This design was run with a modified .lib file in place of the original IHP SG13G2 PDK's. Gate delays, capacitances and power were changed (see the excerpt below), so these are not the results of the original IHP SG13G2. The PDK's .lef, .gds and wire RC files are unchanged.

### src/rtl/clock_time_controller.sv
// clock_time_controller: 12-hour timekeeping, alarm time, alarm arm/ring/silence FSM and buzzer drive.
`default_nettype none

module clock_time_controller #(
  parameter int RING_SECONDS = 60,
  parameter int AL_STEP_MIN  = 10
) (
  input  logic       clk,
  input  logic       reset,
  input  logic       tick_1hz,
  input  logic       tick_buzz,
  input  logic       sec_adj,
  input  logic       min_adj,
  input  logic       hrs_adj,
  input  logic       al_adj,
  input  logic       al_toggle,
  output logic [5:0] seconds,
  output logic [5:0] minutes,
  output logic [3:0] hours,
  output logic [5:0] al_minutes,
  output logic [3:0] al_hours,
  output logic       al_on,
  output logic       ringing,
  output logic       buzzer
);

  localparam logic [7:0] RING_LAST = 8'(RING_SECONDS - 1);
  localparam logic [6:0] AL_STEP   = 7'(AL_STEP_MIN);

  typedef enum logic [1:0] {
    DISARMED = 2'd0,
    ARMED    = 2'd1,
    RINGING  = 2'd2
  } state_t;

  state_t     state, state_next;
  logic       tick_pend, tick_pend_next;
  logic       match_d, match, match_rise;
  logic [7:0] ring_cnt, ring_cnt_next;
  logic       buzzer_next;
  logic       any_adj, do_tick, timeout;
  logic [5:0] sec_next, min_next, al_min_next;
  logic [3:0] hrs_next, al_hrs_next;
  logic [6:0] al_sum, al_wrap;

  // A tick that collides with a time adjust is deferred by one cycle via tick_pend.
  assign any_adj        = sec_adj | min_adj | hrs_adj;
  assign do_tick        = !any_adj && (tick_1hz || tick_pend);
  assign tick_pend_next = any_adj && (tick_pend || tick_1hz);

  always_comb begin
    sec_next = seconds;
    min_next = minutes;
    hrs_next = hours;
    if (do_tick) begin
      if (seconds == 6'd59) begin
        sec_next = 6'd0;
        if (minutes == 6'd59) begin
          min_next = 6'd0;
          hrs_next = (hours == 4'd11) ? 4'd0 : hours + 4'd1;
        end else begin
          min_next = minutes + 6'd1;
        end
      end else begin
        sec_next = seconds + 6'd1;
      end
    end else begin
      if (sec_adj) sec_next = (seconds == 6'd59) ? 6'd0 : seconds + 6'd1;
      if (min_adj) min_next = (minutes == 6'd59) ? 6'd0 : minutes + 6'd1;
      if (hrs_adj) hrs_next = (hours == 4'd11) ? 4'd0 : hours + 4'd1;
    end
  end

  assign al_sum  = {1'b0, al_minutes} + AL_STEP;
  assign al_wrap = al_sum - 7'd60;

  always_comb begin
    al_min_next = al_minutes;
    al_hrs_next = al_hours;
    if (al_adj) begin
      if (al_sum >= 7'd60) begin
        al_min_next = al_wrap[5:0];
        al_hrs_next = (al_hours == 4'd11) ? 4'd0 : al_hours + 4'd1;
      end else begin
        al_min_next = al_sum[5:0];
      end
    end
  end

  assign match      = (hours == al_hours) && (minutes == al_minutes) && (seconds == 6'd0);
  assign match_rise = match && !match_d;
  assign timeout    = tick_1hz && (ring_cnt == RING_LAST);

  always_comb begin
    state_next    = state;
    ring_cnt_next = ring_cnt;
    case (state)
      DISARMED: begin
        if (al_toggle) state_next = ARMED;
      end
      ARMED: begin
        if (al_toggle) begin
          state_next = DISARMED;
        end else if (match_rise) begin
          state_next    = RINGING;
          ring_cnt_next = 8'd0;
        end
      end
      RINGING: begin
        if (al_toggle || timeout) begin
          state_next = ARMED;
        end else if (tick_1hz) begin
          ring_cnt_next = ring_cnt + 8'd1;
        end
      end
      default: state_next = ARMED;
    endcase
  end

  // Buzzer only runs while staying in RINGING; entry and exit both force it low.
  assign buzzer_next = (state == RINGING && state_next == RINGING) ? (buzzer ^ tick_buzz) : 1'b0;

  always_ff @(posedge clk) begin
    if (reset) begin
      seconds    <= 6'd0;
      minutes    <= 6'd0;
      hours      <= 4'd0;
      al_minutes <= 6'd0;
      al_hours   <= 4'd0;
      state      <= ARMED;
      tick_pend  <= 1'b0;
      ring_cnt   <= 8'd0;
      match_d    <= 1'b1;
      buzzer     <= 1'b0;
      al_on      <= 1'b1;
      ringing    <= 1'b0;
    end else begin
      seconds    <= sec_next;
      minutes    <= min_next;
      hours      <= hrs_next;
      al_minutes <= al_min_next;
      al_hours   <= al_hrs_next;
      state      <= state_next;
      tick_pend  <= tick_pend_next;
      ring_cnt   <= ring_cnt_next;
      match_d    <= match;
      buzzer     <= buzzer_next;
      al_on      <= (state_next != DISARMED);
      ringing    <= (state_next == RINGING);
    end
  end

endmodule

`default_nettype wire

### config.mk
export PLATFORM = ihp-sg13g2
export DESIGN_NAME = clock_time_controller
export DESIGN_NICKNAME = d
export VERILOG_FILES = /design/src/rtl/clock_time_controller.sv
export SDC_FILE = /design/constraint.sdc
export NUM_CORES = 1
export LEC_CHECK = 0
export BUFFER_PORTS_ARGS = -buffer_cell sg13g2_buf_2
export CAP_MARGIN = 20
export CORE_MARGIN = 25
export CORE_UTILIZATION = 50
export CTS_BUF_LIST = sg13g2_buf_16
export CTS_CLUSTER_SIZE = 4
export DETAILED_ROUTE_END_ITERATION = 8
export HOLD_SLACK_MARGIN = 0.08
export LIB_FILES = /design/modified/sg13g2_stdcell_typ_1p20V_25C.lib
export PLACE_DENSITY = 0.73
export SYNTH_ARGS = -nofsm -noshare
export SYNTH_HDL_FRONTEND = slang
export SYNTH_SLANG_ARGS = --single-unit
### constraint.sdc
create_clock -name clk -period 1.7 [get_ports clk]
set_input_delay 0.17 -clock clk [delete_from_list [all_inputs] [get_ports clk]]
set_output_delay 0.17 -clock clk [all_outputs]
set_load 0.02 [all_outputs]
### ihp-sg13g2_excerpts/config.mk
# From ihp-sg13g2/config.mk (excerpt)
# A value set with ?= is a default, which the design's own settings replace.
export DONT_USE_CELLS += \
sg13g2_lgcp_1 \
sg13g2_sighold \
sg13g2_slgcp_1 \
sg13g2_dfrbp_2
export IO_PLACER_V ?= Metal2
export IO_PLACER_H ?= Metal3
export MIN_ROUTING_LAYER    ?= Metal2
export MAX_ROUTING_LAYER    ?= Metal5
### ihp-sg13g2_excerpts/tech.lef
# From ihp-sg13g2/lef/sg13g2_tech.lef (excerpt)
LAYER Metal2
  TYPE ROUTING ;
  DIRECTION VERTICAL ;
  PITCH 0.48 ;
  WIDTH 0.20 ;
END Metal2
LAYER Metal3
  TYPE ROUTING ;
  DIRECTION HORIZONTAL ;
  PITCH 0.42 ;
  WIDTH 0.20 ;
END Metal3
LAYER Metal4
  TYPE ROUTING ;
  DIRECTION VERTICAL ;
  PITCH 0.48 ;
  WIDTH 0.20 ;
END Metal4
LAYER Metal5
  TYPE ROUTING ;
  DIRECTION HORIZONTAL ;
  PITCH 0.42 ;
  WIDTH 0.20 ;
END Metal5
# From ihp-sg13g2/lef/sg13g2_stdcell.lef (excerpt)
SITE CoreSite
  CLASS CORE ;
  SIZE 0.48 BY 3.78 ;
END CoreSite
### ihp-sg13g2_excerpts/setRC.tcl
# From ihp-sg13g2/setRC.tcl (excerpt)
# Resistance in kohm and capacitance in pF, per um of wire. Final timing uses extracted values instead.
set_layer_rc -layer Metal2 -resistance 2.53519E-03 -capacitance 1.69121E-04
set_layer_rc -layer Metal3 -resistance 1.54329E-03 -capacitance 1.82832E-04
set_layer_rc -layer Metal4 -resistance 6.31424E-04 -capacitance 1.66454E-04
set_layer_rc -layer Metal5 -resistance 6.84051E-04 -capacitance 8.57431E-05
set_wire_rc -signal -resistance 2.07259E-03 -capacitance 1.73072E-04
set_wire_rc -clock -resistance 2.48603E-03 -capacitance 1.44812E-04
### ihp-sg13g2_excerpts/modified/cells.lib
/* modified .lib: these are not the original PDK's values */
/* Excerpt of the modified library that the flow read. It holds, for a selection of cell families,
   the type with the most total area after synthesis of run 1. Some cells of the worst setup path
   after synthesis of run 1 are included. Delay tables are given for some arcs of that path, cut to
   the rows and columns near its slews and loads. Further tables are examples, with their first few
   index points only. Other cells, attributes and tables are omitted. */
/* /design/modified/sg13g2_stdcell_typ_1p20V_25C.lib (modified) */
library (sg13g2_stdcell_typ_1p20V_25C) {
  delay_model : table_lookup;
  capacitive_load_unit (1,pf);
  leakage_power_unit : "1pW";
  time_unit : "1ns";
  voltage_unit : "1V";
  nom_voltage : 1.2;
  power_lut_template (POWER_7x7ds1) {
    variable_1 : input_transition_time;
    variable_2 : total_output_net_capacitance;
  }
  lu_table_template (TIMING_DELAY_7x7ds1) {
    variable_1 : input_net_transition;
    variable_2 : total_output_net_capacitance;
  }
  power_lut_template (passive_POWER_7x1ds1) {
    variable_1 : input_transition_time;
  }
  cell (sg13g2_a21oi_1) {
    area : 9.072;
    cell_leakage_power : 145.386;
    pin (Y) {
      direction : "output";
      function : "!((A1*A2)+B1)";
      max_capacitance : 0.3;
    }
    pin (A1) {
      direction : "input";
      capacitance : 0.00340573;
      rise_capacitance : 0.00337409;
      fall_capacitance : 0.00343737;
    }
    pin (A2) {
      direction : "input";
      capacitance : 0.00344592;
      rise_capacitance : 0.00349828;
      fall_capacitance : 0.00339357;
    }
    pin (B1) {
      direction : "input";
      capacitance : 0.00325247;
      rise_capacitance : 0.00333214;
      fall_capacitance : 0.0031728;
    }
  }
  cell (sg13g2_a21oi_2) {
    area : 14.5152;
    pin (Y) {
      direction : "output";
      function : "!((A1*A2)+B1)";
      max_capacitance : 0.6;
      timing () {
        related_pin : "A2";
        timing_sense : negative_unate;
        timing_type : combinational;
        cell_rise (TIMING_DELAY_7x7ds1) {
          index_1 ("0.0186, 0.0966, 0.174");
          index_2 ("0.001, 0.0468");
          values ( \
            "0.0469158, 0.170865", \
            "0.0722647, 0.201348", \
            "0.0869723, 0.226956" \
          );
        }
      }
    }
    pin (A1) {
      direction : "input";
      capacitance : 0.00656874;
      rise_capacitance : 0.00650666;
      fall_capacitance : 0.00663079;
    }
    pin (A2) {
      direction : "input";
      capacitance : 0.00687072;
      rise_capacitance : 0.00697364;
      fall_capacitance : 0.0067678;
    }
    pin (B1) {
      direction : "input";
      capacitance : 0.00637332;
      rise_capacitance : 0.00653326;
      fall_capacitance : 0.00621337;
    }
  }
  cell (sg13g2_and4_1) {
    area : 14.5152;
    cell_leakage_power : 162.543;
    pin (X) {
      direction : "output";
      function : "(A*B*C*D)";
      max_capacitance : 0.3;
      timing () {
        related_pin : "A";
        timing_sense : positive_unate;
        timing_type : combinational;
        cell_rise (TIMING_DELAY_7x7ds1) {
          index_1 ("0.0186, 0.0966");
          index_2 ("0.001, 0.0234");
          values ( \
            "0.0648563, 0.11209", \
            "0.0820002, 0.129625" \
          );
        }
      }
    }
    pin (A) {
      direction : "input";
      capacitance : 0.0020854;
      rise_capacitance : 0.00207363;
      fall_capacitance : 0.00209716;
    }
    pin (B) {
      direction : "input";
      capacitance : 0.0021963;
      rise_capacitance : 0.00222663;
      fall_capacitance : 0.00216595;
    }
    pin (C) {
      direction : "input";
      capacitance : 0.00219225;
      rise_capacitance : 0.00223077;
      fall_capacitance : 0.00215372;
    }
    pin (D) {
      direction : "input";
      capacitance : 0.00219925;
      rise_capacitance : 0.00224609;
      fall_capacitance : 0.00215241;
    }
  }
  cell (sg13g2_buf_1) {
    area : 7.2576;
    cell_leakage_power : 144.515;
    pin (X) {
      direction : "output";
      function : "A";
      max_capacitance : 0.3;
      timing () {
        related_pin : "A";
        timing_sense : positive_unate;
        timing_type : combinational;
        cell_rise (TIMING_DELAY_7x7ds1) {
          index_1 ("0.0186, 0.0966");
          index_2 ("0.001, 0.0234");
          values ( \
            "0.0268385, 0.0622701", \
            "0.0448061, 0.0805831" \
          );
        }
      }
    }
    pin (A) {
      direction : "input";
      capacitance : 0.00205968;
      rise_capacitance : 0.00208638;
      fall_capacitance : 0.00203299;
    }
  }
  cell (sg13g2_dfrbpq_1) {
    area : 48.9888;
    cell_leakage_power : 551.357;
    pin (Q) {
      direction : "output";
      function : "IQ";
      max_capacitance : 0.3;
      timing () {
        related_pin : "CLK";
        timing_sense : non_unate;
        timing_type : rising_edge;
        cell_rise (TIMING_DELAY_7x7ds1) {
          index_1 ("0.0186, 0.0966");
          index_2 ("0.001, 0.0234, 0.039");
          values ( \
            "0.0953503, 0.135149, 0.161572", \
            "0.118269, 0.158418, 0.184912" \
          );
        }
      }
    }
    pin (CLK) {
      direction : "input";
      capacitance : 0.00252041;
      rise_capacitance : 0.00270211;
      fall_capacitance : 0.00230842;
      internal_power () {
        rise_power (passive_POWER_7x1ds1) {
          index_1 ("0.0186, 0.0966");
          values ( \
            "0.0153551, 0.0148181" \
          );
        }
      }
    }
    pin (D) {
      direction : "input";
      capacitance : 0.00129185;
      rise_capacitance : 0.00128267;
      fall_capacitance : 0.00130105;
    }
    pin (RESET_B) {
      direction : "input";
      capacitance : 0.00462886;
      rise_capacitance : 0.0046379;
      fall_capacitance : 0.00462133;
    }
    ff (IQ,IQN) {
      clear : "RESET_B'";
      clocked_on : "CLK";
      next_state : "D";
    }
  }
  cell (sg13g2_inv_1) {
    area : 5.4432;
    cell_leakage_power : 69.3035;
    pin (Y) {
      direction : "output";
      function : "!(A)";
      max_capacitance : 0.3;
      timing () {
        related_pin : "A";
        timing_sense : negative_unate;
        timing_type : combinational;
        cell_rise (TIMING_DELAY_7x7ds1) {
          index_1 ("0.0186, 0.0966, 0.174");
          index_2 ("0.001, 0.0234, 0.039");
          values ( \
            "0.0117219, 0.0483912, 0.0730381", \
            "0.022705, 0.072606, 0.0982349", \
            "0.0281918, 0.0917871, 0.120405" \
          );
        }
      }
    }
    pin (A) {
      direction : "input";
      capacitance : 0.00220794;
      rise_capacitance : 0.00224778;
      fall_capacitance : 0.0021681;
    }
  }
  cell (sg13g2_mux2_1) {
    area : 18.144;
    cell_leakage_power : 253.729;
    pin (X) {
      direction : "output";
      function : "(!S*A0)+(S*A1)";
      max_capacitance : 0.3;
      timing () {
        related_pin : "A0";
        timing_sense : positive_unate;
        timing_type : combinational;
        cell_rise (TIMING_DELAY_7x7ds1) {
          index_1 ("0.0186, 0.0966, 0.174");
          index_2 ("0.001, 0.0234, 0.039");
          values ( \
            "0.0482127, 0.0913093, 0.118398", \
            "0.0698852, 0.113185, 0.140333", \
            "0.0846331, 0.128478, 0.155713" \
          );
        }
      }
    }
    pin (A0) {
      direction : "input";
      capacitance : 0.00269713;
      rise_capacitance : 0.00273832;
      fall_capacitance : 0.00265594;
    }
    pin (A1) {
      direction : "input";
      capacitance : 0.00279807;
      rise_capacitance : 0.00283909;
      fall_capacitance : 0.00275705;
    }
    pin (S) {
      direction : "input";
      capacitance : 0.0048988;
      rise_capacitance : 0.00494369;
      fall_capacitance : 0.00485391;
    }
  }
  cell (sg13g2_nand2_1) {
    area : 7.2576;
    cell_leakage_power : 78.8082;
    pin (Y) {
      direction : "output";
      function : "!(A*B)";
      max_capacitance : 0.3;
      timing () {
        related_pin : "A";
        timing_sense : negative_unate;
        timing_type : combinational;
        cell_rise (TIMING_DELAY_7x7ds1) {
          index_1 ("0.0186, 0.0966, 0.174");
          index_2 ("0.001, 0.0234, 0.039");
          values ( \
            "0.0143123, 0.054722, 0.0819605", \
            "0.0275345, 0.0815932, 0.109803", \
            "0.034133, 0.102884, 0.134463" \
          );
        }
      }
    }
    pin (A) {
      direction : "input";
      capacitance : 0.00242418;
      rise_capacitance : 0.00245922;
      fall_capacitance : 0.00238914;
    }
    pin (B) {
      direction : "input";
      capacitance : 0.00250162;
      rise_capacitance : 0.00260067;
      fall_capacitance : 0.00240257;
    }
  }
  cell (sg13g2_nor2_1) {
    area : 7.2576;
    cell_leakage_power : 152.579;
    pin (Y) {
      direction : "output";
      function : "!(A+B)";
      max_capacitance : 0.3;
    }
    pin (A) {
      direction : "input";
      capacitance : 0.0022501;
      rise_capacitance : 0.00222901;
      fall_capacitance : 0.00227119;
    }
    pin (B) {
      direction : "input";
      capacitance : 0.0021601;
      rise_capacitance : 0.00221465;
      fall_capacitance : 0.00210555;
    }
  }
  cell (sg13g2_nor4_2) {
    area : 21.7728;
    pin (Y) {
      direction : "output";
      function : "!(A+B+C+D)";
      max_capacitance : 0.6;
      timing () {
        related_pin : "C";
        timing_sense : negative_unate;
        timing_type : combinational;
        cell_rise (TIMING_DELAY_7x7ds1) {
          index_1 ("0.0186, 0.0966, 0.174");
          index_2 ("0.001, 0.0468");
          values ( \
            "0.0622129, 0.249224", \
            "0.0783122, 0.266988", \
            "0.0891344, 0.283504" \
          );
        }
      }
    }
    pin (A) {
      direction : "input";
      capacitance : 0.00426157;
      rise_capacitance : 0.00421234;
      fall_capacitance : 0.0043108;
    }
    pin (B) {
      direction : "input";
      capacitance : 0.0042307;
      rise_capacitance : 0.00421786;
      fall_capacitance : 0.00424353;
    }
    pin (C) {
      direction : "input";
      capacitance : 0.00419732;
      rise_capacitance : 0.00421811;
      fall_capacitance : 0.00417654;
    }
    pin (D) {
      direction : "input";
      capacitance : 0.00409514;
      rise_capacitance : 0.00423182;
      fall_capacitance : 0.00395845;
    }
  }
  cell (sg13g2_o21ai_1) {
    area : 9.072;
    cell_leakage_power : 248.214;
    pin (Y) {
      direction : "output";
      function : "!((A1+A2)*B1)";
      max_capacitance : 0.3;
      timing () {
        related_pin : "A2";
        timing_sense : negative_unate;
        timing_type : combinational;
        cell_fall (TIMING_DELAY_7x7ds1) {
          index_1 ("0.0186, 0.0966, 0.174");
          index_2 ("0.001, 0.0234");
          values ( \
            "0.0208409, 0.0708467", \
            "0.0331598, 0.0894327", \
            "0.0398938, 0.104756" \
          );
        }
      }
      internal_power () {
        related_pin : "B1";
        rise_power (POWER_7x7ds1) {
          index_1 ("0.0186, 0.0966, 0.174");
          index_2 ("0.001, 0.0234, 0.039");
          values ( \
            "0.00193328, 0.00251954, 0.00251084", \
            "0.0017582, 0.0022501, 0.00229459", \
            "0.00192746, 0.00208497, 0.00224063" \
          );
        }
      }
    }
    pin (A1) {
      direction : "input";
      capacitance : 0.0028321;
      rise_capacitance : 0.00290991;
      fall_capacitance : 0.00275429;
    }
    pin (A2) {
      direction : "input";
      capacitance : 0.0028061;
      rise_capacitance : 0.00296313;
      fall_capacitance : 0.00264907;
    }
    pin (B1) {
      direction : "input";
      capacitance : 0.00269609;
      rise_capacitance : 0.00277168;
      fall_capacitance : 0.0026205;
    }
  }
  cell (sg13g2_or2_1) {
    area : 9.072;
    cell_leakage_power : 163.151;
    pin (X) {
      direction : "output";
      function : "(A+B)";
      max_capacitance : 0.3;
    }
    pin (A) {
      direction : "input";
      capacitance : 0.00209844;
      rise_capacitance : 0.00209041;
      fall_capacitance : 0.00210646;
    }
    pin (B) {
      direction : "input";
      capacitance : 0.00195255;
      rise_capacitance : 0.00199662;
      fall_capacitance : 0.00190848;
    }
  }
  cell (sg13g2_or3_1) {
    area : 12.7008;
    pin (X) {
      direction : "output";
      function : "(A+B+C)";
      max_capacitance : 0.3;
      timing () {
        related_pin : "B";
        timing_sense : positive_unate;
        timing_type : combinational;
        cell_fall (TIMING_DELAY_7x7ds1) {
          index_1 ("0.0186, 0.0966");
          index_2 ("0.001, 0.0234, 0.039");
          values ( \
            "0.103767, 0.164506, 0.195156", \
            "0.12658, 0.187537, 0.218517" \
          );
        }
      }
    }
    pin (A) {
      direction : "input";
      capacitance : 0.0022051;
      rise_capacitance : 0.00221409;
      fall_capacitance : 0.00219611;
    }
    pin (B) {
      direction : "input";
      capacitance : 0.00214849;
      rise_capacitance : 0.00217972;
      fall_capacitance : 0.00211725;
    }
    pin (C) {
      direction : "input";
      capacitance : 0.00204262;
      rise_capacitance : 0.00212448;
      fall_capacitance : 0.00196076;
    }
  }
  cell (sg13g2_or3_2) {
    area : 14.5152;
    pin (X) {
      direction : "output";
      function : "(A+B+C)";
      max_capacitance : 0.6;
      timing () {
        related_pin : "A";
        timing_sense : positive_unate;
        timing_type : combinational;
        cell_fall (TIMING_DELAY_7x7ds1) {
          index_1 ("0.0186, 0.0966");
          index_2 ("0.001, 0.0468, 0.078");
          values ( \
            "0.135357, 0.208838, 0.241983", \
            "0.15745, 0.23141, 0.264553" \
          );
        }
      }
    }
    pin (A) {
      direction : "input";
      capacitance : 0.00219784;
      rise_capacitance : 0.00220488;
      fall_capacitance : 0.00219078;
    }
    pin (B) {
      direction : "input";
      capacitance : 0.00214331;
      rise_capacitance : 0.00217288;
      fall_capacitance : 0.00211374;
    }
    pin (C) {
      direction : "input";
      capacitance : 0.0020372;
      rise_capacitance : 0.00212075;
      fall_capacitance : 0.00195366;
    }
  }
  cell (sg13g2_tiehi) {
    area : 7.2576;
    cell_leakage_power : 67.9373;
    pin (L_HI) {
      direction : "output";
      function : "1";
    }
  }
  cell (sg13g2_xor2_1) {
    area : 14.5152;
    cell_leakage_power : 231.021;
    pin (X) {
      direction : "output";
      function : "(A^B)";
      max_capacitance : 0.3;
      timing () {
        related_pin : "A";
        timing_sense : non_unate;
        timing_type : combinational;
        cell_rise (TIMING_DELAY_7x7ds1) {
          index_1 ("0.0186, 0.0966, 0.174");
          index_2 ("0.001, 0.0234, 0.039");
          values ( \
            "0.0369975, 0.12012, 0.177051", \
            "0.0550239, 0.140973, 0.198089", \
            "0.0660555, 0.158527, 0.216121" \
          );
        }
      }
      internal_power () {
        related_pin : "B";
        rise_power (POWER_7x7ds1) {
          index_1 ("0.0186, 0.0966, 0.174");
          index_2 ("0.001, 0.0234");
          values ( \
            "0.00586302, 0.00551756", \
            "0.00528805, 0.00524224", \
            "0.00515962, 0.0051771" \
          );
        }
      }
    }
    pin (A) {
      direction : "input";
      capacitance : 0.00528565;
      rise_capacitance : 0.00534856;
      fall_capacitance : 0.00522273;
    }
    pin (B) {
      direction : "input";
      capacitance : 0.00472476;
      rise_capacitance : 0.00479943;
      fall_capacitance : 0.00465009;
    }
  }
}
(results with the modified .lib)
Yosys cells after proc, flatten, opt, wreduce, memory -nomap -nowiden:

Cells that the tools add are included.
W data, S select, Z words.

* register bits: 41
* logic and storage cells: 87
* output and inout bits: 29
* input port bits: 9

* $lt $le $gt $ge: 1
* eq/ne operators: 16
* reduce and logical (&&, ||, !) cells: 23
* add/subtract/negate cells: 7
* muxes and demuxes: 24
* bitwise logic cells: 4

Operators with widths (number)
* $mux W6: 8
* $mux W8: 4
* $mux W4: 6
* $pmux W8 S2: 1
* $add A6 B1 Y6 const B: 2
* $eq A6 B6 Y1 const B: 2
* $reduce_bool A2 Y1: 5
* $add A4 B1 Y4 const B: 2
* $add A8 B1 Y8 const B: 1
* $eq A4 B4 Y1 const B: 2
* $eq A8 B6 Y1 const B: 1
* $mux W2: 4
* $ne A2 B2 Y1 const B: 4
* $add A6 B4 Y7 const B: 1
* $ge A7 B6 Y1 const B: 1
* $logic_and A1 B1 Y1: 7
* $eq A6 B6 Y1: 1
* $logic_not A6 Y1: 1
* $pmux W2 S3: 1
* $sub A6 B6 Y6 const B: 1
* $reduce_and A5 Y1: 1
* $eq A2 B2 Y1 const B: 2
* $eq A4 B4 Y1: 1
* $ne A2 B1 Y1 const B: 2
* other kinds (10): 14

Logic depth before layout (Yosys ltp):

Gate-level depths: netlist of run 1.

* word-level depth: 11
* gate-level depth with buffers: 6
* mapped depth without buffers: 5

Worst setup path after synthesis of run 1:

Ideal clock, no wire load.

* path kind: input to register
* start point: input sec_adj
* end point: register minutes[4]
* path slack: 0.943 ns
* path buffers: 0
* data required time: 1.627 ns
* stages: 5
* arrival: 0.684 ns
* library setup time: 0.073 ns
* path through: or3_2 nor4_2 o21ai_1 or3_1 a21oi_2

* word-level cells in the longest chain between the ends: 6
* elaborated cells on any way between the ends: 8
* classes of those cells: eq/ne: 1; mux: 1; bitwise: 2; reduce/logical: 4

RTL lines
* from (decl): RTL line 12 `input logic sec_adj,`
* $or A1 B1 Y1 * (2 in a row): RTL line 47 `assign any_adj = sec_adj | min_adj | hrs_adj;`
* $logic_not A1 Y1 *: RTL line 48 `assign do_tick = !any_adj && (tick_1hz || tick_pend);`
* $logic_and A1 B1 Y1 *: RTL line 48
* $ne A2 B1 Y1 (no source line) / $reduce_bool A2 Y1 (equally long branches)
* $reduce_and A2 Y1 (no source line)
* to (signal assigned): RTL line 139 `minutes <= min_next;`
* to (decl): RTL line 18 `output logic [5:0] minutes,`

Mark *: on every way between the ends. The rest lies on a longest branch, timed or not.
A chain may end at the register's enable or synchronous reset.

Worst setup path in the final report of run 1:

* start point: register ring_cnt[0]
* end point: register ring_cnt[3]

* word-level cells in the longest chain between the ends: 5
* elaborated cells on any way between the ends: 9
* classes of those cells: add/sub: 1; eq/ne: 2; mux: 3; reduce/logical: 3

RTL lines
* from (decl): RTL line 39 `logic [7:0] ring_cnt, ring_cnt_next;`
* from (signal assigned): RTL line 145 `ring_cnt <= ring_cnt_next;`
* parallel branches: the longest is 5 deep, another holds $add A8 B1 Y8

Several ways; the timed one is not identified. The select of a mux whose other input is x is not followed.

The excerpt's cells in the synthesized netlist of run 1:

Cells by type
* dfrbpq_1: number 39, total area 1910.6 sq um
* o21ai_1: number 21, total area 190.5 sq um
* xor2_1: number 12, total area 174.2 sq um
* nor2_1: number 22, total area 159.7 sq um
* nand2_1: number 20, total area 145.2 sq um
* a21oi_1: number 13, total area 117.9 sq um
* mux2_1: number 4, total area 72.6 sq um
* or2_1: number 7, total area 63.5 sq um
* or3_1: number 4, total area 50.8 sq um
* and4_1: number 3, total area 43.5 sq um
* nor4_2: number 2, total area 43.5 sq um
* inv_1: number 7, total area 38.1 sq um
* buf_1: number 5, total area 36.3 sq um
* a21oi_2: number 2, total area 29.0 sq um
* or3_2: number 2, total area 29.0 sq um
* tiehi: number 1, total area 7.3 sq um
* other types (18): number 85, total area 919.9 sq um
* all cells: number 249, total area 4031.6 sq um

Cell delays on the worst setup path before layout of run 1:

Ideal clock, no wire load.

* path kind: input to register
* input arrival: 0.1700 ns

Arc by arc
* or3_2: arc A -> X, transitions fall -> fall, input transition 0.0000 ns, fanout 4, load 0.0108 pF, arc delay 0.1458 ns, arrival at the output 0.3158 ns
* nor4_2: arc C -> Y, transitions fall -> rise, input transition 0.0430 ns, fanout 4, load 0.0110 pF, arc delay 0.1082 ns, arrival at the output 0.4241 ns
* o21ai_1: arc A2 -> Y, transitions rise -> fall, input transition 0.1052 ns, fanout 5, load 0.0169 pF, arc delay 0.0746 ns, arrival at the output 0.4987 ns
* or3_1: arc B -> X, transitions fall -> fall, input transition 0.0608 ns, fanout 1, load 0.0068 pF, arc delay 0.1318 ns, arrival at the output 0.6305 ns
* a21oi_2: arc A2 -> Y, transitions fall -> rise, input transition 0.0369 ns, fanout 1, load 0.0013 pF, arc delay 0.0536 ns, arrival at the output 0.6841 ns

* arrival: 0.6841 ns
* data required time: 1.6267 ns
* path slack: 0.9426 ns

(results with the modified .lib)
==> impl_metrics.tcl, run 1 <==
set metrics [dict create \
    min_from "reset" \
    p_leak_nw 232.1 \
    skew_ns 0.001618 \
    rsz0062_at_grt "no" \
    clkPwrFrac_pct 31.2 \
    fin_setup_tns_ns 0 \
    p_int_mw 2.434 \
    syn_avg_cell_area_um2 16.19 \
    cts_root_buf "buf_16" \
    vias 1864 \
    dp_cells 321 \
    slowest_delay_ns 0.20 \
    rows 23 \
    grt_overflow 0 \
    crit_chain "nand3b_1 > nor4_1 > o21ai_1 > a21oi_2 > a21o_1" \
    drtIter0Drc 90 \
    critPathLaunch "ring_cnt[0]$_SDFFE_PP0P_" \
    grt_pass1_vias 1834 \
    stdcell_count 331 \
    reg2reg_depth 5 \
    postPlaceCellArea_um2 4610 \
    place_ws_ns 0.8382 \
    tap-cell-count 0 \
    insertion_delay_ns 0.08 \
    synth.area.top_cells "dfrbpq_1 47%, o21ai_1 4.7%, xor2_1 4.3%" \
    cts_setup_buffers 0 \
    p_switching_uw 392.4 \
    grt_pass1_wl_mm 11.58 \
    fin_ws_ns 0.8765 \
    wl_metal3_mm 3.104 \
    hold_slack_ns 0.1800 \
    area.growth.synth_to_final_pct 24.62 \
    setup_viol 0 \
    synth_seq_cells 39 \
    avgViaCountPerCell 5.631 \
    synth_top_area_share_pct 47.39 \
    drv_fanout 0 \
    fillCellCount 429 \
    nNetsFinal 341 \
    die_x_um 139.8 \
    finalHoldViolations 0 \
    slew_headroom_pct 90.26 \
    grt_max_degree 9 \
    wl_mm 7.355 \
    start_util_pct 51.94 \
    grt_usage_pct 5.335 \
    cts_made_buffers 9 \
    cts_tree "done" \
    clock_path_buffers 2 \
    antenna_found_initial 0 \
    path_depth 5 \
    h-tree-depth 3 \
    ys_seq_area_share_pct 47.39 \
    endpoint_kind "flop" \
    yosys_warnings 1 \
    worstMarginPinSlew_ns 0.2442 \
    die_y_um 139.8 \
    hold_path_depth 2 \
    ant_nets 0 \
    dpl.hpwl_mm 5.484 \
    cts.sinks 39 \
    syn_area_um2 4032 \
    p_comb_share_pct 5.0 \
    drive_gt1_share_pct 16.31 \
    crit_family "compound AO/OA/AOI/OAI gates" \
    antenna_cells 0 \
    report.final.slew_viol_count 0 \
    outcome "complete, no violations" \
    routed-wl-metal4_um 41 \
    seqPwrFrac_pct 63.9 \
    cp_num_buf_inv 0 \
    swShare_pct 13.88 \
    die_area_um2 19540 \
    p_per_area_nw_per_um2 562.7 \
    slowest_stage "nor4_1" \
    place_congestion 0.4995 \
    fin_crit_ns 0.8235 \
    stdcell_area_um2 5024 \
    path_clk_slew_ns 0.01 \
    timing.rr.start "ring_cnt[0]$_SDFFE_PP0P_" \
    drt-metal2-wl_mm 4.209 \
    drc 0 \
    routedWlPerCell_um 22.22 \
    utilization_pct 64.73 \
    ctsHoldBuffers 0 \
    fmax_ghz 1.214 \
    ys_types 34 \
    cp.required_ns 1.71 \
    cts_resized 0 \
    worstSetupPathType "flop to flop" \
    hold_path_class "primary input to flop" \
    max_cap_violations 0 \
    dr.pass1.iters 4 \
    core_area_um2 7762 \
    power.total_mw 2.827 \
    crit_path_max_fanout 8 \
    io_pins 38 \
    cp.arrival_ns 0.83 \
    start_kind "flop" \
    max-vdd-ir-drop_v 0.007483 \
    yosysTopAreaCell "dfrbpq_1" \
    synthCells 249 \
    io_buffers 36 \
    finalCritPeriodShare_pct 48.44 \
]
[cells in the mapped netlist (all sizes together)]
cell and n:
dfrbpq 39, nand4 2, xor2 12, buf 7, nand3b 7, inv 7, nor4 4, tielo 1
mux2 4, nand2b 10, or4 1, or3 6, nand3 12, o21ai 21, a21oi 15, and3 2
and2 3, xnor2 8, and4 4, nand2 20, tiehi 1, or2 7, nor2 22, nor3 15
a22oi 1, nor2b 9, a21o 9
[logic make-up (layout without fill, tap and decap cells)]
group	Yosys count	after routing	synth area share (%)
xor+xnor	20	20	7.201
buf+inv	14	58	2.430
mux	4	4	1.800
other cells	2	40	0.3600
flops	39	39	47.39
compound gates	46	46	11.48
simple gates	124	124	29.34
[per-layer routing]
metal	up-vias	part of all wire [%]	global-route usage, %
Metal1	1015	-	-
Metal2	834	57	13.92
Metal3	15	42	8.098
Metal4	0	0.56	0
Metal5	-	0	0
[worst paths after layout]
check | to | slack [ns]
setup reg to reg | ring_cnt[3]$_SDFFE_PP0P_ | 0.88
hold reg to reg | buzzer$_SDFF_PP0_ | 0.19
setup / recovery | ring_cnt[3]$_SDFFE_PP0P_ | 0.88
hold / removal | buzzer$_SDFF_PP0_ | 0.18
[power groups by stage]
| stage | registers, mW | logic [mW] | clock network [mW] |
|---|---|---|---|
| after global routing | 1.81 | 0.159 | 0.939 |
| after floorplan | 1.82 | 0.0894 | 0 |
| final | 1.81 | 0.140 | 0.881 |
| after detailed placement | 1.81 | 0.140 | 0 |
| after global placement | 1.81 | 0.137 | 0 |
| after CTS | 1.81 | 0.141 | 0.896 |
[layout make-up]
cell class | count | area (um^2) | share of cell area [%]
Multi-Input combinational cell | 194 | 2009 | 39.98
Inverter | 7 | 38.10 | 0.7584
Tie cell | 40 | 290.3 | 5.778
Clock buffer | 9 | 408.2 | 8.126
Timing Repair Buffer | 41 | 362.9 | 7.223
Sequential cell | 39 | 1911 | 38.03
Clock inverter | 1 | 5.443 | 0.1083
[cells in the final DEF (no fill, tap or decap), types with 4 or more instances in the layout]
master	n
dfrbpq_1	39
tiehi	39
buf_2	36
nor2_1	22
o21ai_1	21
nand2_1	20
nor3_1	13
a21oi_1	13
xor2_1	12
nand3_1	12
nand2b_1	10
a21o_1	9
nor2b_1	9
buf_16	9
inv_1	8
xnor2_1	8
or2_1	7
nand3b_1	7
buf_1	5
or3_1	4
mux2_1	4
[worst reg2reg max path, stage by stage (launching register included)]
cell and delay [ns]:
dfrbpq_1 0.14, nand3b_1 0.07, nor4_1 0.20, o21ai_1 0.06
a21oi_2 0.14, a21o_1 0.14
[sequential cells by signal, indices dropped and copies added, names as in the netlist]
register / cells
al_on: 1
buzzer: 1
match_d: 1
tick_pend: 1
state: 1
ringing: 1
minutes: 6
al_minutes: 5
hours: 4
al_hours: 4
ring_cnt: 8
seconds: 6
Power figures use the tool's default switching activity.
==> run 2: changes to the inputs <==
==> constraint.sdc (replaced) <==
create_clock -name clk -period 0.8 [get_ports clk]
set_input_delay 0.08 -clock clk [delete_from_list [all_inputs] [get_ports clk]]
set_output_delay 0.08 -clock clk [all_outputs]
set_load 0.02 [all_outputs]
(results with the modified .lib)
==> run 2 against run 1 <==
Net effect:
- register-to-register slack worse by 0.81 ns
- total power is 110% higher
- count of clock-buffer cells in the layout stayed put
- critical path depth is 1 higher
- first-iteration DRC count is 21% higher
- critical path type unchanged
- largest power group unchanged
==> impl_metrics.tcl, run 2 (synthesized netlist as in run 1, its figures left out) <==
set metrics [dict create \
    drc 0 \
    grt_pass1_wl_mm 12.07 \
    vias 1917 \
    worstSetupPathType "flop to flop" \
    drv_fanout 0 \
    utilization_pct 66.81 \
    grt_usage_pct 5.480 \
    antenna_found_initial 0 \
    max-vdd-ir-drop_v 0.009107 \
    place_ws_ns 0.05093 \
    place_congestion 0.5015 \
    top_regs "ring_cnt (8), minutes (6), seconds (6)" \
    ctsHoldBuffers 0 \
    p_leak_nw 229.5 \
    tap-cell-count 0 \
    p_int_mw 5.181 \
    core_area_um2 7762 \
    stdcell_area_um2 5186 \
    insertion_delay_ns 0.08 \
    fin_crit_ns 0.7316 \
    path_clk_slew_ns 0.01 \
    drtIter0Drc 109 \
    cp.required_ns 0.81 \
    fin_setup_tns_ns 0 \
    dpl.hpwl_mm 5.824 \
    area.growth.synth_to_final_pct 28.62 \
    regMostFlops "ring_cnt" \
    antenna_cells 0 \
    io_pins 38 \
    io_buffers 36 \
    seqPwrFrac_pct 63.8 \
    die_x_um 139.8 \
    rsz0062_at_grt "no" \
    outcome "complete, no violations" \
    cts_setup_buffers 0 \
    cts_resized 0 \
    avgViaCountPerCell 5.431 \
    fillCellCount 392 \
    p_comb_share_pct 5.5 \
    nNetsFinal 363 \
    crit_path_max_fanout 7 \
    final_cell_mix "39 x dfrbpq_1, 39 x tiehi, 37 x buf_2, 26 x buf_1, 22 x nor2_1" \
    cts_made_buffers 9 \
    h-tree-depth 3 \
    drive_gt1_share_pct 15.58 \
    start_util_pct 51.94 \
    routedWlPerCell_um 21.03 \
    max_cap_violations 0 \
    stdcell_count 353 \
    die_area_um2 19540 \
    largest_reg_flops 8 \
    clkPwrFrac_pct 30.7 \
    swShare_pct 13.46 \
    cts.sinks 39 \
    dr.pass1.iters 4 \
    cts_tree "done" \
    fin_ws_ns 0.06844 \
    p_switching_uw 805.9 \
    grt_pass1_vias 1966 \
    cp.arrival_ns 0.74 \
    report.final.slew_viol_count 0 \
    postPlaceCellArea_um2 4772 \
    grt_max_degree 9 \
    clock_path_buffers 2 \
    finalHoldViolations 0 \
    wl_mm 7.425 \
    cts_root_buf "buf_16" \
    fmax_ghz 1.367 \
    rows 23 \
    finalCritPeriodShare_pct 91.44 \
    worstMarginPinSlew_ns 0.2332 \
    p_per_area_nw_per_um2 1154 \
    endpoint_kind "flop" \
    hold_path_class "primary input to flop" \
    start_kind "flop" \
    skew_ns 0.006762 \
    ant_nets 0 \
    setup_viol 0 \
    grt_overflow 0 \
    slew_headroom_pct 90.70 \
    dp_cells 343 \
    die_y_um 139.8 \
]
run 2: cell types whose count changed in the layout (fill, tap and decap cells not counted), sizes merged:
| cell | before | now |
|---|---|---|
| buf | 50 | 72 |
run 2: worst paths after layout:
kind | startpoint | to | slack (ns) | cells after the start
worst min-delay path | reset | al_on$_SDFF_PP1_ | 0.11 | 3
worst max register to register | seconds[0]$_SDFFE_PP0P_ | ring_cnt[1]$_SDFFE_PP0P_ | 0.07 | 6
worst max-delay path | seconds[0]$_SDFFE_PP0P_ | ring_cnt[1]$_SDFFE_PP0P_ | 0.07 | 6
worst min register to register | buzzer$_SDFF_PP0_ | buzzer$_SDFF_PP0_ | 0.19 | 2
run 2: cell type report:
class                      instances  area (um^2)  share of cell area (%)
tie                               40        290.3                   5.598
multi-input combinational        194         2009                   38.73
inverter                           7        38.10                  0.7348
timing repair buffer              63        524.4                   10.11
clock inverter                     1        5.443                  0.1050
clock buffer                       9        408.2                   7.873
sequential                        39         1911                   36.84
run 2: through the flow:
stage / hold WS (ns) / power (mW)
finish: 0.1090 / 5.987
global route: 0.09739 / 6.140
CTS: 0.1026 / 6.018
detailed placement: 0.1918 / 4.160
global placement: 0.1854 / 4.153
floorplan: 0.1473 / 4.050
run 2: power by group through the flow:
stage / Sequential, mW / Combinational [mW] / Clock, mW
floorplan: 3.86 / 0.190 / 0
global placement: 3.83 / 0.323 / 0
detailed placement: 3.83 / 0.329 / 0
CTS: 3.82 / 0.331 / 1.87
global route: 3.82 / 0.371 / 1.94
finish: 3.82 / 0.330 / 1.84
run 2: worst max-delay path: stages (launching register included):
cell,delay [ns]
dfrbpq_1,0.10
or4_1,0.16
nor3_2,0.06
and4_2,0.13
a21oi_2,0.05
buf_2,0.06
a21o_1,0.10
run 2: per-layer routing:
layer	vias up	GRT usage, %	wire, um
Metal5	-	0	0
Metal4	0	0	78
Metal3	22	8.315	3240
Metal2	833	14.30	4106
Metal1	1062	-	-
==> run 3: changes to the inputs <==
==> constraint.sdc (replaced) <==
create_clock -name clk -period 0.8 [get_ports clk]
set_input_delay 0.16 -clock clk [delete_from_list [all_inputs] [get_ports clk]]
set_output_delay 0.16 -clock clk [all_outputs]
set_load 0.02 [all_outputs]
(results with the modified .lib)
==> run 3 against run 2 <==
Net effect:
- worst hold slack improved by 0.071 ns
- sequential power hardly changed
- combinational power about the same
- cell area decreased by 0.31%
- highest routed layer unchanged
==> impl_metrics.tcl, run 3 (synthesized netlist as in run 1, its figures left out) <==
set metrics [dict create \
    grt_max_degree 9 \
    grt_usage_pct 5.397 \
    fin_crit_ns 0.7487 \
    core_area_um2 7762 \
    rows 23 \
    wl_mm 7.388 \
    place_congestion 0.5012 \
    p_comb_share_pct 5.5 \
    cts_tree "done" \
    p_int_mw 5.181 \
    clkPwrFrac_pct 30.7 \
    cts_root_buf "buf_16" \
    insertion_delay_ns 0.08 \
    start_util_pct 51.94 \
    ant_nets 0 \
    fmax_ghz 1.336 \
    setup_viol 0 \
    path_clk_slew_ns 0.01 \
    endpoint_kind "flop" \
    hold_path_class "primary input to flop" \
    dpl.hpwl_mm 5.753 \
    nNetsFinal 359 \
    utilization_pct 66.60 \
    p_leak_nw 228.6 \
    die_area_um2 19540 \
    area.growth.synth_to_final_pct 28.22 \
    worstSetupPathType "flop to flop" \
    routed-wl-metal4_um 68 \
    stdcell_area_um2 5169 \
    tap-cell-count 0 \
    worstMarginPinSlew_ns 0.1829 \
    cts_resized 0 \
    cts_setup_buffers 0 \
    wl_metal3_mm 3.123 \
    finalHoldViolations 0 \
    fin_setup_tns_ns 0 \
    die_x_um 139.8 \
    power.total_mw 5.987 \
    largest_reg_flops 8 \
    drtIter0Drc 134 \
    grt_overflow 0 \
    drt-metal2-wl_mm 4.196 \
    ctsHoldBuffers 0 \
    grt_pass1_wl_mm 11.86 \
    cp.arrival_ns 0.76 \
    crit_path_max_fanout 7 \
    outcome "complete, no violations" \
    rsz0062_at_grt "no" \
    start_kind "flop" \
    swShare_pct 13.46 \
    p_switching_uw 805.8 \
    postPlaceCellArea_um2 4743 \
    clock_path_buffers 2 \
    drive_gt1_share_pct 16.33 \
    cp.required_ns 0.81 \
    dr.max_layer_used "Metal4" \
    hold_slack_ns 0.1801 \
    final_cell_mix "39 x dfrbpq_1, 39 x tiehi, 37 x buf_2, 22 x nor2_1, 22 x buf_1" \
    cts_made_buffers 9 \
    vias 1900 \
    dr.pass1.iters 4 \
    h-tree-depth 3 \
    die_y_um 139.8 \
    max-vdd-ir-drop_v 0.01624 \
    regMostFlops "ring_cnt" \
    finalCritPeriodShare_pct 93.59 \
    seqPwrFrac_pct 63.8 \
    antenna_found_initial 0 \
    antenna_cells 0 \
    drv_fanout 0 \
    slew_headroom_pct 92.70 \
    drc 0 \
    report.final.slew_viol_count 0 \
    max_cap_violations 0 \
    io_buffers 36 \
    reg2reg_slack_ns 0.05 \
    p_per_area_nw_per_um2 1158 \
    io_pins 38 \
    routedWlPerCell_um 21.17 \
    avgViaCountPerCell 5.444 \
    cts.sinks 39 \
    grt_pass1_vias 2019 \
    skew_ns 0.003521 \
    top_regs "ring_cnt (8), minutes (6), seconds (6)" \
]
==> run 3: cell types whose count changed in the layout (fill, tap and decap cells not counted) <==
cell    previous run  this run
buf_1             26        22
nor4_1             2         1
nor4_2             2         3
or3_1              4         3
or3_2              2         3
==> run 3: layer usage <==
layer / vias up / GRT usage [%]
Metal5: - / 0
Metal4: 0 / 0
Metal3: 19 / 8.424
Metal2: 824 / 13.78
Metal1: 1057 / -
==> run 3: area by class of cell <==
cell class	instances	area (um^2)
Multi-Input combinational cell	194	2021
Clock buffer	9	408.2
Clock inverter	1	5.443
Timing Repair Buffer	59	495.3
Sequential cell	39	1911
Tie cell	40	290.3
Fill cell	411	2593
Inverter	7	38.10
==> run 3: path summary, 6_finish.rpt <==
path	endpoint	from	cells past startpoint
worst max register to register	ring_cnt[1]$_SDFFE_PP0P_	seconds[0]$_SDFFE_PP0P_	6
worst max-delay path	ring_cnt[1]$_SDFFE_PP0P_	seconds[0]$_SDFFE_PP0P_	6
worst min register to register	al_on$_SDFF_PP1_	state[0]$_SDFF_PP1_	2
worst min-delay path	ring_cnt[0]$_SDFFE_PP0P_	reset	2
==> run 3: power by group through the flow <==
stage | clock [mW] | sequential (mW) | combinational [mW]
5_1_grt | 1.96 | 3.83 | 0.371
6_report | 1.84 | 3.82 | 0.328
3_5_place_dp | 0 | 3.83 | 0.327
4_1_cts | 1.88 | 3.82 | 0.330
2_1_floorplan | 0 | 3.86 | 0.190
3_3_place_gp | 0 | 3.83 | 0.318
==> run 3: stage by stage <==
step                setup slack [ns]  cells
finish                       0.05130    349
global placement             0.01290    339
CTS                          0.03545    349
detailed placement          -0.01248    339
floorplan                    0.05258    287
global route                 0.01242    349
==> run 3: critical path, cell delays in order (launching register included) <==
cell and delay [ns]:
dfrbpq_1 0.10, or4_1 0.16, nor3_2 0.07, and4_2 0.13, a21oi_2 0.05, buf_2 0.06
a21o_1 0.11
